## config.mk

```make
export PLATFORM = ihp-sg13g2
export DESIGN_NAME = sram_fifo_ctrl
export DESIGN_NICKNAME = d
export VERILOG_FILES = /design/src/rtl/sram_fifo_ctrl.sv
export SDC_FILE = /design/constraint.sdc
export NUM_CORES = 1
export LEC_CHECK = 0
export BUFFER_PORTS_ARGS = -buffer_cell sg13g2_buf_2
export CAP_MARGIN = 20
export CORE_ASPECT_RATIO = 1.1
export CORE_MARGIN = 22
export CORE_UTILIZATION = 39
export CTS_BUF_LIST = sg13g2_buf_16
export CTS_CLUSTER_SIZE = 8
export DETAILED_ROUTE_END_ITERATION = 10
export PLACE_DENSITY_LB_ADDON = 0.3
export SYNTH_ARGS = -nofsm -noshare
export SYNTH_HDL_FRONTEND = slang
export SYNTH_SLANG_ARGS = --single-unit
```

## constraint.sdc

```tcl
create_clock -name clk -period 5.05 [get_ports clk]
set_input_delay 0.2525 -clock clk [delete_from_list [all_inputs] [get_ports clk]]
set_output_delay 0.2525 -clock clk [all_outputs]
set_load 0.005 [all_outputs]
```

## src/rtl/sram_fifo_ctrl.sv

```systemverilog
// sram_fifo_ctrl
// Show-ahead FIFO controller that uses one 1rw/1r1w-style SRAM macro
// (write port 0, read port 1) as 32-entry backing storage. A two-entry
// output buffer absorbs the macro's one-cycle read latency so that the
// consumer sees a word on pop_data in the same cycle pop_valid rises and
// both push and pop can sustain one word per clock.
//
// Occupancy accounting:
//   mem_cnt  words written to the macro but not yet read out
//   rd_pend  one macro read in flight (data arrives next edge)
//   ob_cnt   words held in the output buffer, ob[0] is the head
// The read-issue rule keeps ob_cnt + rd_pend <= 2, so a returning read
// always has a free output-buffer slot to land in.

module sram_fifo_ctrl #(
  parameter int DATA_WIDTH = 22,
  parameter int ADDR_WIDTH = 5,
  parameter int DEPTH      = 1 << ADDR_WIDTH
) (
  input  logic                  clk,
  input  logic                  rst,

  // producer side
  input  logic                  push_valid,
  output logic                  push_ready,
  input  logic [DATA_WIDTH-1:0] push_data,

  // consumer side
  output logic                  pop_valid,
  input  logic                  pop_ready,
  output logic [DATA_WIDTH-1:0] pop_data,

  // total words held (macro + in-flight read + output buffer)
  output logic [ADDR_WIDTH:0]   count,

  // macro write port 0
  output logic                  csb0,
  output logic [ADDR_WIDTH-1:0] addr0,
  output logic [DATA_WIDTH-1:0] din0,

  // macro read port 1
  output logic                  csb1,
  output logic [ADDR_WIDTH-1:0] addr1,
  input  logic [DATA_WIDTH-1:0] dout1
);

  // Pointers carry one extra wrap bit so that full (difference == DEPTH)
  // and empty (difference == 0) are distinguishable.
  localparam int PW = ADDR_WIDTH + 1;
  localparam logic [PW-1:0] DEPTH_P = PW'(DEPTH);
  localparam int OB_SLOTS = 2;

  // ------------------------------------------------------------------
  // State
  // ------------------------------------------------------------------
  logic [PW-1:0]                      wptr_reg;
  logic [PW-1:0]                      wptr_next;
  logic [PW-1:0]                      rptr_reg;
  logic [PW-1:0]                      rptr_next;
  logic                               rd_pend_reg;
  logic                               rd_pend_next;
  logic [1:0]                         ob_cnt_reg;
  logic [1:0]                         ob_cnt_next;
  logic [OB_SLOTS-1:0][DATA_WIDTH-1:0] ob_reg;
  logic [OB_SLOTS-1:0][DATA_WIDTH-1:0] ob_next;

  // ------------------------------------------------------------------
  // Per-cycle decisions
  // ------------------------------------------------------------------
  logic [PW-1:0] mem_cnt;     // words resident in the macro
  logic          push_fire;
  logic          pop_fire;
  logic          rd_issue;
  logic [1:0]    ob_kept;     // buffer words left after this cycle's pop
  logic [1:0]    ob_occ;      // buffer words + in-flight read after the pop

  // Handshakes and read-issue decision, all from registered state plus
  // the current-cycle valid/ready inputs.
  always_comb begin
    mem_cnt    = wptr_reg - rptr_reg;

    // push_ready never looks at pop_ready: a full FIFO refuses the push
    // even if a pop frees a slot in the same cycle.
    push_ready = !rst && (mem_cnt != DEPTH_P);
    push_fire  = push_valid && push_ready;

    pop_valid  = (ob_cnt_reg != 2'd0);
    pop_fire   = pop_valid && pop_ready;

    // pop_fire implies ob_cnt_reg >= 1, so this cannot underflow.
    ob_kept    = ob_cnt_reg - {1'b0, pop_fire};
    ob_occ     = ob_kept + {1'b0, rd_pend_reg};

    // Only read when the returning word is guaranteed a buffer slot.
    // mem_cnt is built from the registered wptr, so a word written this
    // cycle is never read back in the same cycle.
    rd_issue   = !rst && (mem_cnt != '0) && (ob_occ < 2'd2);
  end

  // Next-state for pointers and counters.
  always_comb begin
    wptr_next    = wptr_reg + PW'(push_fire);
    rptr_next    = rptr_reg + PW'(rd_issue);
    rd_pend_next = rd_issue;
    // A pending read always lands, so occupancy after this edge is the
    // kept words plus the word arriving from the macro.
    ob_cnt_next  = ob_occ;
  end

  // ------------------------------------------------------------------
  // Output buffer slot update: shift on pop first, then drop the
  // returning macro word into the first free slot.
  // ------------------------------------------------------------------
  genvar gi;
  generate
    for (gi = 0; gi < OB_SLOTS; gi++) begin : g_ob
      logic [DATA_WIDTH-1:0] shifted;

      if (gi < OB_SLOTS - 1) begin : g_shift
        assign shifted = pop_fire ? ob_reg[gi+1] : ob_reg[gi];
      end else begin : g_tail
        // The tail slot keeps its old value; after a pop it is simply
        // outside ob_cnt and is overwritten by the next capture.
        assign shifted = ob_reg[gi];
      end

      assign ob_next[gi] = (rd_pend_reg && (ob_kept == 2'(gi))) ? dout1 : shifted;
    end
  endgenerate

  // State registers; reset abandons any in-flight read and leaves the
  // macro contents stale but unreachable.
  always_ff @(posedge clk) begin
    if (rst) begin
      wptr_reg    <= '0;
      rptr_reg    <= '0;
      rd_pend_reg <= 1'b0;
      ob_cnt_reg  <= 2'd0;
      ob_reg      <= '0;
    end else begin
      wptr_reg    <= wptr_next;
      rptr_reg    <= rptr_next;
      rd_pend_reg <= rd_pend_next;
      ob_cnt_reg  <= ob_cnt_next;
      ob_reg      <= ob_next;
    end
  end

  // ------------------------------------------------------------------
  // Outputs
  // ------------------------------------------------------------------
  // Macro port drive; address and data follow the pointers even when the
  // chip selects are idle, which keeps the port logic free of muxes.
  always_comb begin
    csb0  = !push_fire;
    addr0 = wptr_reg[ADDR_WIDTH-1:0];
    din0  = push_data;

    csb1  = !rd_issue;
    addr1 = rptr_reg[ADDR_WIDTH-1:0];
  end

  // Consumer view and total occupancy.
  always_comb begin
    pop_data = ob_reg[0];
    count    = mem_cnt + PW'(rd_pend_reg) + PW'(ob_cnt_reg);
  end

endmodule

```

After elaboration in Yosys (flattened, before gate mapping) --
Cells that the tools add are included.
Storage, ports and cells: register bits after elaboration 59, output and inout bits 64
Cells by class: add/sub/neg operators 7, magnitude comparators 1, equality and inequality tests 2, muxes and demuxes 2, reductions and logical operators 14
Operator list (number):
- $mux 22 | 2
- $add 6x1->6 | 3
- $logic_and 1x1->1 | 7
- $add 6x2->6 | 1
- $ne 6x6->1 const B | 1
- $reduce_bool 6->1 | 1
- $sub 6x6->6 | 1
- $reduce_bool 2->1 | 2
- $logic_not 1->1 | 3
- $add 2x1->2 | 1
- $eq 2x1->1 const B | 1
- $logic_not 2->1 | 1
- $lt 2x2->1 const B | 1
- $sub 2x1->2 | 1

Longest topological paths before layout --
Gate-level depths: netlist of run 1.
depth in word-level cells 7, gate-level depth with buffers 11

Least setup slack after synthesis of run 1 --
No wires, ideal clock.
kind reg2out, start register wptr_reg[0], end output csb0, arrival time 1.406 ns, data required time 4.798 ns, path slack 3.391 ns, cell stages (with the launch flop) 12, cell sequence dfrbpq_1 buf_8 nand2b_1 buf_8 a221oi_1 nor4_1 nor3_2 xor2_1 nor3_1 buf_2 nor2b_1 nand2b_1
Between the ends: longest elaborated chain between the ends 5
RTL lines:
- start: declaration | RTL line 56 | logic [PW-1:0] wptr_reg;
- start signal: assignment | RTL line 141 | wptr_reg <= wptr_next;
- $sub 6x6->6 | RTL line 80 | mem_cnt = wptr_reg - rptr_reg;
- $ne 6x6->1 | RTL line 84 | push_ready = !rst && (mem_cnt != DEPTH_P);
- $logic_and 1x1->1 | RTL line 84
- $logic_and 1x1->1 | RTL line 85 | push_fire = push_valid && push_ready;
- $logic_not 1->1 | RTL line 155 | csb0 = !push_fire;
- end: declaration | RTL line 37 | output logic csb0,
Every way passes these cells.

Final worst setup path of run 1 --
start register rptr_reg[0], end output count[4]
Between the ends: longest elaborated chain between the ends 3
RTL lines:
- start: declaration | RTL line 58 | logic [PW-1:0] rptr_reg;
- start signal: assignment | RTL line 142 | rptr_reg <= rptr_next;
- $sub 6x6->6 | RTL line 80
- $add 6x1->6 | RTL line 166 | count = mem_cnt + PW'(rd_pend_reg) + PW'(ob_cnt_reg);
- $add 6x2->6 | RTL line 166
- end: declaration | RTL line 34 | output logic [ADDR_WIDTH:0] count,
Every way passes these cells.

==> flow_summary.yaml, run 1 <==
status:
  outcome: "complete, but fails checks"
  violations: "max-fanout violations"
timing:
  slew_viol_final: 0
  max_freq_ghz: 0.4544
  period_needed_ps: 2201
  rsz0062_at_grt: "no"
  fin_crit_sh_pct: 43.58
  fin_worst_skew_ps: 4.538
  setup_viol: 0
  fanout_violations: 1
  fin_tns_setup_ps: 0
  relSlewSlack_pct: 85.26
  hold_viol: 0
  worst_pin_slew_ps: 369.6
synth:
  synthFlopType: "dfrbpq_1"
  ys_seq_elements: 59
  synth_area_per_cell_um2: 14.53
  ys_types: 28
  synth_area_mm2: 0.006668
  synth.yosys.seq_area_share_pct: 43.35
  ys.warnings.count: 1
  synth_cells: 459
setup_path:
  crit_path_end_kind: "primary output"
  cp_common_cell: "mux2_1"
  slowest_delay_ps: 300
  cp-start-kind: "flip-flop"
  criticalPathCategory: "reg -> out"
  cp_cell_sequence: "nand2b_1 > buf_1 > xor2_1 > a21o_1 > mux2_1 > a22oi_1 > mux2_1 > nand3_1 > nand4_1 > buf_2"
  cp.required_ps: 4800
  crit_arrival_ps: 1950
  cp_max_fo: 8
  slowest_stage: "a22oi_1"
run:
  maxCapViolations: 0
clocking:
  cts_resized: 0
  cts_setup_buffers: 0
  htree_levels: 4
  path_clk_slew_ps: 20
  cts_hold_buffers: 0
  cts.sinks: 59
  clock_latency_ps: 210
  cts_tree: "done"
  cts.root.buffer_cell: "buf_16"
  clk_path_buf_depth: 2
  cts_buffers: 17
pwr:
  p_switching_uw: 541.0
  internal_power_uw: 1545
  p_clk_share_pct: 31.8
  report.power.total_uw: 2086
  p_leak_uw: 0.5779
  sequentialPowerShare_pct: 38.9
  p_comb_share_pct: 29.3
  powerDensity_mw_per_mm2: 254.1
  switching_share_pct: 25.93
  ir_drop_uv: 2629
placed_design:
  io_buffers: 67
  gp_congestion: 0.5460
  hpwlAfterDp_um: 10720
global_routing:
  grt_pass1_vias: 3192
  grt-ovfl-total: 0
  antenna_found_initial: 0
  grt_pass1_wl_um: 20750
  grt_usage_pct: 6.033
  grt_max_degree: 17
route:
  firstDrtPassIters: 4
  wl_um: 13220
  wl_per_cell_um: 23.08
  drtAntennaViolNets: 0
  dr.first_iter.drc_count: 140
  drc: 0
  via_count: 3166
  via_per_inst: 5.525
final_layout:
  area_growth_pct: 23.13
  nets: 618
  mostFrequentLayoutCells: "nor2_1, buf_2, dfrbpq_1, tiehi, nand2_1"
  drive_gt1_share_pct: 15.18
  num_antenna_cells: 0
  layout_commonest_cell: "nor2_1"
  fin_util_pct: 48.53
floorplan:
  initial_core_util_pct: 39.41
  dieHeight_um: 181.1
  coreArea_mm2: 0.01692
  nWellTaps: 0
  ioPinCount: 112
  rows: 36
  die_w_um: 168.7
  dieArea_mm2: 0.03055
min_path:
  hold_path.class: "in -> reg"
## worst max-delay path: cells and delay by family (launching register included)
| kind | cells | cell delay [ps] |
|---|---|---|
| AND/OR/NAND/NOR | 3 | 310 |
| flip-flops | 1 | 250 |
| XOR/XNOR | 1 | 120 |
| AO/OA/AOI/OAI | 2 | 420 |
| buffers and inverters | 2 | 270 |
| multiplexers | 2 | 350 |
## layout make-up
class | count | area [um2]
Timing Repair Buffer | 103 | 869.1
Tie cell | 59 | 428.2
Multi-Input combinational cell | 318 | 3159
Fill cell | 1058 | 8707
Clock buffer | 17 | 771.1
Clock inverter | 5 | 27.22
Inverter | 12 | 65.32
Sequential cell | 59 | 2890
## cell usage after synthesis (all sizes together) (3+ instances only)
| library cell | number | area (um2) |
|---|---|---|
| a21oi | 33 | 299.4 |
| a22oi | 5 | 54.24 |
| and2 | 5 | 45.36 |
| buf | 69 | 546.1 |
| dfrbpq | 59 | 2890 |
| inv | 12 | 65.32 |
| mux2 | 33 | 598.8 |
| nand2 | 54 | 391.9 |
| nand2b | 7 | 63.50 |
| nand3 | 7 | 63.50 |
| nand4 | 5 | 54.43 |
| nor2 | 70 | 508.0 |
| nor2b | 9 | 81.65 |
| nor3 | 34 | 330.2 |
| nor4 | 3 | 32.66 |
| o21ai | 15 | 136.1 |
| or2 | 6 | 54.43 |
| or3 | 8 | 101.6 |
| xnor2 | 14 | 203.2 |
| xor2 | 5 | 72.58 |
## logic make-up after synthesis
family | share of synthesized area (%)
and+or+nand+nor | 26.29
buffers and inverters | 9.170
DFF | 43.35
AOI/OAI and AO/OA | 7.970
muxes | 8.980
xor gates and xnor gates | 4.136
other | 0.1088
## power groups by stage
stage	combinational, uW	sequential, uW	clock, uW
6_report	612	811	664
3_3_place_gp	605	815	0
2_1_floorplan	436	800	0
3_5_place_dp	621	817	0
4_1_cts	624	813	675
5_1_grt	684	820	695
## through the flow
step | instances | hold slack, ps | cell area (um2) | setup slack [ps]
after floorplan | 517 | 277.3 | 7089 | 3391
after global placement | 551 | 286.0 | 7412 | 3142
after detailed placement | 551 | 289.1 | 7412 | 3082
after CTS | 573 | 188.0 | 8210 | 2826
after global routing | 573 | 198.8 | 8210 | 2667
final | 573 | 195.7 | 8210 | 2849
## metal layers
metal / part of all wire, % / GRT usage, % / vias to the layer above / wire (um)
Metal4: 3.2 / 0.2644 / 0 / 428
Metal2: 54 / 15.33 / 1380 / 7091
Metal1: - / - / 1704 / -
Metal3: 43 / 9.229 / 82 / 5704
Metal5: 0 / 0 / - / 0
## worst paths after layout
path | start | end | slack (ps) | cells after the start
min reg2reg | g_ob[1].shifted[3]$_SDFFE_PP0P_ | g_ob[1].shifted[3]$_SDFFE_PP0P_ | 290 | 2
min | rst | wptr_reg[1]$_SDFF_PP0_ | 200 | 2
max reg2reg | wptr_reg[1]$_SDFF_PP0_ | wptr_reg[3]$_SDFF_PP0_ | 3080 | 10
max | rptr_reg[0]$_SDFF_PP0_ | count[4] | 2850 | 10
Note: power is estimated with default switching activity, not from simulation.
==> run 2: changes to the inputs <==
- ABC_AREA: default -> 1
- clock period: 5.05 -> 2.3 ns (I/O delays scaled with it)
==> flow_summary.yaml, run 2 <==
status:
  outcome: "complete, but fails checks"
  violations: "max-fanout violations"
timing:
  relSlewSlack_pct: 88.68
  fin_tns_setup_ps: 0
  setup_viol: 0
  rsz0062_at_grt: "no"
  worst_pin_slew_ps: 283.9
  fin_crit_sh_pct: 80.44
  fanout_violations: 1
  fin_worst_skew_ps: 6.008
  period_needed_ps: 1850
  worst_hold_slack_ps: 105.7
  slew_viol_final: 0
  max_freq_ghz: 0.5405
  hold_viol: 0
pwr:
  p_clk_share_pct: 35.0
  p_comb_share_pct: 22.3
  internal_power_uw: 3142
  ir_drop_uv: 14020
  p_switching_uw: 997.0
  switching_share_pct: 24.08
  powerDensity_mw_per_mm2: 571.0
  sequentialPowerShare_pct: 42.7
  p_leak_uw: 0.4759
synth:
  synth_common_cells: "dfrbpq_1, buf_1, nor2_1, inv_1, nor3_1"
  synth_top_area_cell: "dfrbpq_1"
  synth_area_per_cell_um2: 15.23
  synth_cells: 369
  ys_types: 27
  synth_top_area_share_pct: 51.44
  ys.warnings.count: 1
  synth.most_common_cell: "dfrbpq_1"
  synth.yosys.seq_area_share_pct: 51.44
  synth_area_mm2: 0.005619
  synthFlopType: "dfrbpq_1"
  synth_area_leaders: "dfrbpq_1, buf_1, a221oi_1"
  ys_seq_elements: 59
floorplan:
  coreArea_mm2: 0.01425
  nWellTaps: 0
  die_w_um: 158.5
  ioPinCount: 112
  rows: 33
  dieHeight_um: 169.9
  initial_core_util_pct: 39.43
  dieArea_mm2: 0.02692
setup_path:
  crit_arrival_ps: 1940
  cp_max_fo: 7
  criticalPathCategory: "reg -> reg"
  cp-start-kind: "flip-flop"
  cp.required_ps: 2390
  crit_path_end_kind: "flip-flop"
global_routing:
  grt_max_degree: 17
  antenna_found_initial: 0
  grt_pass1_vias: 2672
  grt_pass1_wl_um: 16960
  grt-ovfl-total: 0
  grt_usage_pct: 5.628
clocking:
  cts_hold_buffers: 0
  cts.sinks: 59
  cts_tree: "done"
  path_clk_slew_ps: 20
  cts_resized: 0
  clock_latency_ps: 210
  htree_levels: 4
  cts.root.buffer_cell: "buf_16"
  cts_buffers: 17
  cts_setup_buffers: 0
  clk_path_buf_depth: 2
route:
  drc: 0
  dr.first_iter.drc_count: 139
  drtAntennaViolNets: 0
  via_count: 2615
  firstDrtPassIters: 4
  via_per_inst: 5.348
  wl_um: 10720
  wl_per_cell_um: 21.93
final_layout:
  nets: 534
  area_growth_pct: 29.03
  layout_commonest_cell: "buf_2"
  mostFrequentLayoutCells: "buf_2, dfrbpq_1, tiehi"
  drive_gt1_share_pct: 20.65
  fin_util_pct: 50.88
  num_antenna_cells: 0
min_path:
  hold_path.class: "in -> reg"
run:
  maxCapViolations: 0
placed_design:
  io_buffers: 67
  gp_congestion: 0.5416
  hpwlAfterDp_um: 8571
run 2: path summary, 6_finish.rpt:
path	from	endpoint	slack, ps	depth (start not counted)
hold / removal	rst	pop_data[1]$_SDFFE_PP0P_	110	2
setup / recovery	ob_cnt_reg[0]$_SDFF_PP0_	rptr_reg[5]$_SDFF_PP0_	450	14
hold reg to reg	g_ob[1].shifted[7]$_SDFFE_PP0P_	g_ob[1].shifted[7]$_SDFFE_PP0P_	290	2
setup reg to reg	ob_cnt_reg[0]$_SDFF_PP0_	rptr_reg[5]$_SDFF_PP0_	450	14
run 2: stage by stage:
stage	area, um2	worst slack (ps)	cells	power, uW
final	7250	449.8	489	4140
after global routing	7250	311.4	489	4338
after CTS	7250	449.9	489	4182
after detailed placement	6452	543.7	467	2706
after global placement	6452	593.6	467	2693
after floorplan	6040	793.4	427	2344
run 2: kinds of logic (layout without fill, tap and decap cells):
kind of cell | count (synthesis) | count (layout) | share of synthesized area [%]
AO/OA/AOI/OAI | 76 | 76 | 14.34
AND/OR/NAND/NOR | 120 | 120 | 18.21
other | 1 | 59 | 0.1292
flip-flops | 59 | 59 | 51.44
buffers and inverters | 94 | 156 | 10.98
XOR/XNOR | 19 | 19 | 4.908
run 2: metal layers:
metal	track usage, %	wire [um]
Metal2	13.90	5590
Metal3	9.146	4956
Metal4	0.1037	175
Metal5	0	0
run 2: worst max-delay path: stages, from the launching register on:
cell	delay [ps]
dfrbpq_1	220
inv_1	80
nand2_1	80
nand2_2	120
o21ai_1	160
nand2_1	130
xnor2_1	140
and2_1	130
nand2_2	70
nor4_1	240
nand2_1	150
nor2_2	100
nand2_1	60
nand2_1	40
nor2_1	30
run 2: power by group through the flow:
stage                     logic, uW  clock network [uW]  registers, uW
after detailed placement        926                   0           1780
after global placement          918                   0           1780
after CTS                       936                1480           1770
after floorplan                 580                   0           1760
after global routing           1040                1520           1790
final                           921                1450           1770
run 2: final cells by class:
class | instances | area [um2]
Timing Repair Buffer | 91 | 782.0
Clock inverter | 5 | 27.22
Multi-Input combinational cell | 215 | 2105
Clock buffer | 17 | 771.1
Sequential cell | 59 | 2890
Inverter | 43 | 246.8
Fill cell | 846 | 7000
Tie cell | 59 | 428.2
==> run 3: changes to the inputs <==
- clock period: 2.3 -> 1.8 ns (I/O delays scaled with it)
==> flow_summary.yaml, run 3 (synthesis gave the netlist of run 2 again) <==
status:
  outcome: "complete, but fails checks"
  violations: "max-fanout violations"
pwr:
  p_comb_share_pct: 24.5
  internal_power_uw: 4098
  p_leak_uw: 0.4675
  ir_drop_uv: 50250
  powerDensity_mw_per_mm2: 728.4
  sequentialPowerShare_pct: 41.4
  switching_share_pct: 24.72
  p_switching_uw: 1346
  p_clk_share_pct: 34.1
placed_design:
  io_buffers: 67
  gp_congestion: 0.5418
  hpwlAfterDp_um: 8881
  placed_cells: 477
setup_path:
  criticalPathCategory: "reg -> reg"
  slowest_delay_ps: 210
  cp_cell_sequence: "inv_4 > nor2_2 > o21ai_1 > buf_1 > xor2_1 > nor2b_1 > nand3_1 > a21oi_1 > nand2_2 > nand4_1 > nor3_2 > nand3_1 > nand2b_2 > nor2b_2"
  slowest_stage: "nor3_2"
  cp_max_fo: 5
  cp.required_ps: 1890
  critPathBufInv: 2
  crit_path_end_kind: "flip-flop"
  cp_num_cells: 14
  cp_common_cell: "nand3_1"
  crit_family: "simple AND/OR/NAND/NOR gates"
  cp-start-kind: "flip-flop"
  r2r_cells: 14
  crit_arrival_ps: 1870
global_routing:
  grt-ovfl-total: 0
  grt_max_degree: 17
  grt_pass1_wl_um: 17480
  grt_pass1_vias: 2798
  grt_usage_pct: 5.845
  antenna_found_initial: 0
floorplan:
  ioPinCount: 112
  dieHeight_um: 169.9
  nWellTaps: 0
  coreArea_mm2: 0.01425
  die_w_um: 158.5
  dieArea_mm2: 0.02692
  rows: 33
  initial_core_util_pct: 39.43
final_layout:
  mostFrequentLayoutCells: "buf_2, tiehi, dfrbpq_1"
  fin_util_pct: 52.44
  drive_gt1_share_pct: 21.17
  layout_commonest_cell: "buf_2"
  multi_input_area_mm2: 0.002116
  nets: 560
  fillers: 818
  num_antenna_cells: 0
  seqCellArea_mm2: 0.002896
  final_cells: 515
  area_growth_pct: 33.00
clocking:
  cts_buffers: 17
  clock_latency_ps: 210
  cts.sinks: 59
  htree_levels: 4
  clk_path_buf_depth: 2
  path_clk_slew_ps: 20
  cts.root.buffer_cell: "buf_16"
  cts_tree: "done"
route:
  via_per_inst: 5.373
  wl_per_cell_um: 22.28
  drtAntennaViolNets: 0
  drc: 0
  wl_um: 11470
  dr.first_iter.drc_count: 122
  firstDrtPassIters: 4
  via_count: 2767
timing:
  fanout_violations: 1
  period_needed_ps: 1778
  relSlewSlack_pct: 91.53
  hold_viol: 0
  fin_worst_skew_ps: 7.178
  fin_crit_sh_pct: 98.77
  rsz0062_at_grt: "yes"
  worst_pin_slew_ps: 212.4
  slew_viol_final: 0
  max_freq_ghz: 0.5625
  setup_viol: 0
run:
  maxCapViolations: 0
min_path:
  min_path_cells: 2
  hold_path.class: "in -> reg"
run 3: changes by cell type in the layout (fill, tap and decap cells not counted):
cell | before | now
buf_1 | 24 | 48
dfrbpq_1 | 59 | 56
dfrbpq_2 | 0 | 3
nand2_1 | 21 | 19
nand2_2 | 8 | 10
buf_2 | 67 | 68
buf_8 | 0 | 1
nor2_1 | 41 | 40
nor2_2 | 3 | 4
run 3: area by class of cell:
cell class / instances / area share, %
clock buffers: 17 / 10.32
clock inverters: 5 / 0.3642
inverters: 43 / 3.302
multi-input cells: 215 / 28.31
flip-flops and latches: 59 / 38.75
tie cells: 59 / 5.730
repair buffers: 117 / 13.23
run 3: power by group through the flow:
stage               combinational, uW  clock [uW]  sequential (uW)
global route                     1490        1940             2270
finish                           1330        1860             2250
detailed placement               1250           0             2270
global placement                 1220           0             2270
floorplan                         741           0             2250
CTS                              1260        1880             2260
run 3: metal layers:
metal	wire, um	global-route usage, %	vias to the layer above	share of wire, %
Metal5	0	0	-	0
Metal2	5823	14.04	1218	51
Metal4	365	0.1556	0	3.2
Metal1	-	-	1476	-
Metal3	5285	9.757	73	46
run 3: stage by stage:
step                TNS, ps  hold WS, ps  total power (uW)  setup slack, ps  area [um2]
floorplan                 0        211.0              2995            293.4        6040
global placement          0        180.0              3483            150.2        6541
detailed placement        0        180.0              3516            57.29        6541
CTS                       0        56.24              5403            27.14        7347
global route         -388.9        44.85              5703           -119.6        7474
finish                    0        59.13              5444            22.11        7474
run 3: final timing paths:
kind	slack, ps	end	startpoint
max	20	wptr_reg[5]$_SDFF_PP0_	rptr_reg[0]$_SDFF_PP0_
min	60	pop_data[1]$_SDFFE_PP0P_	rst
max reg2reg	20	wptr_reg[5]$_SDFF_PP0_	rptr_reg[0]$_SDFF_PP0_
min reg2reg	290	g_ob[1].shifted[13]$_SDFFE_PP0P_	g_ob[1].shifted[13]$_SDFFE_PP0P_
run 3: what timing repair did:
item,in CTS,in global routing
endpoints found under the setup margin,1,8
setup buffers,1,15
gates resized for setup,0,6
pin swaps,1,12
hold buffers,0,0
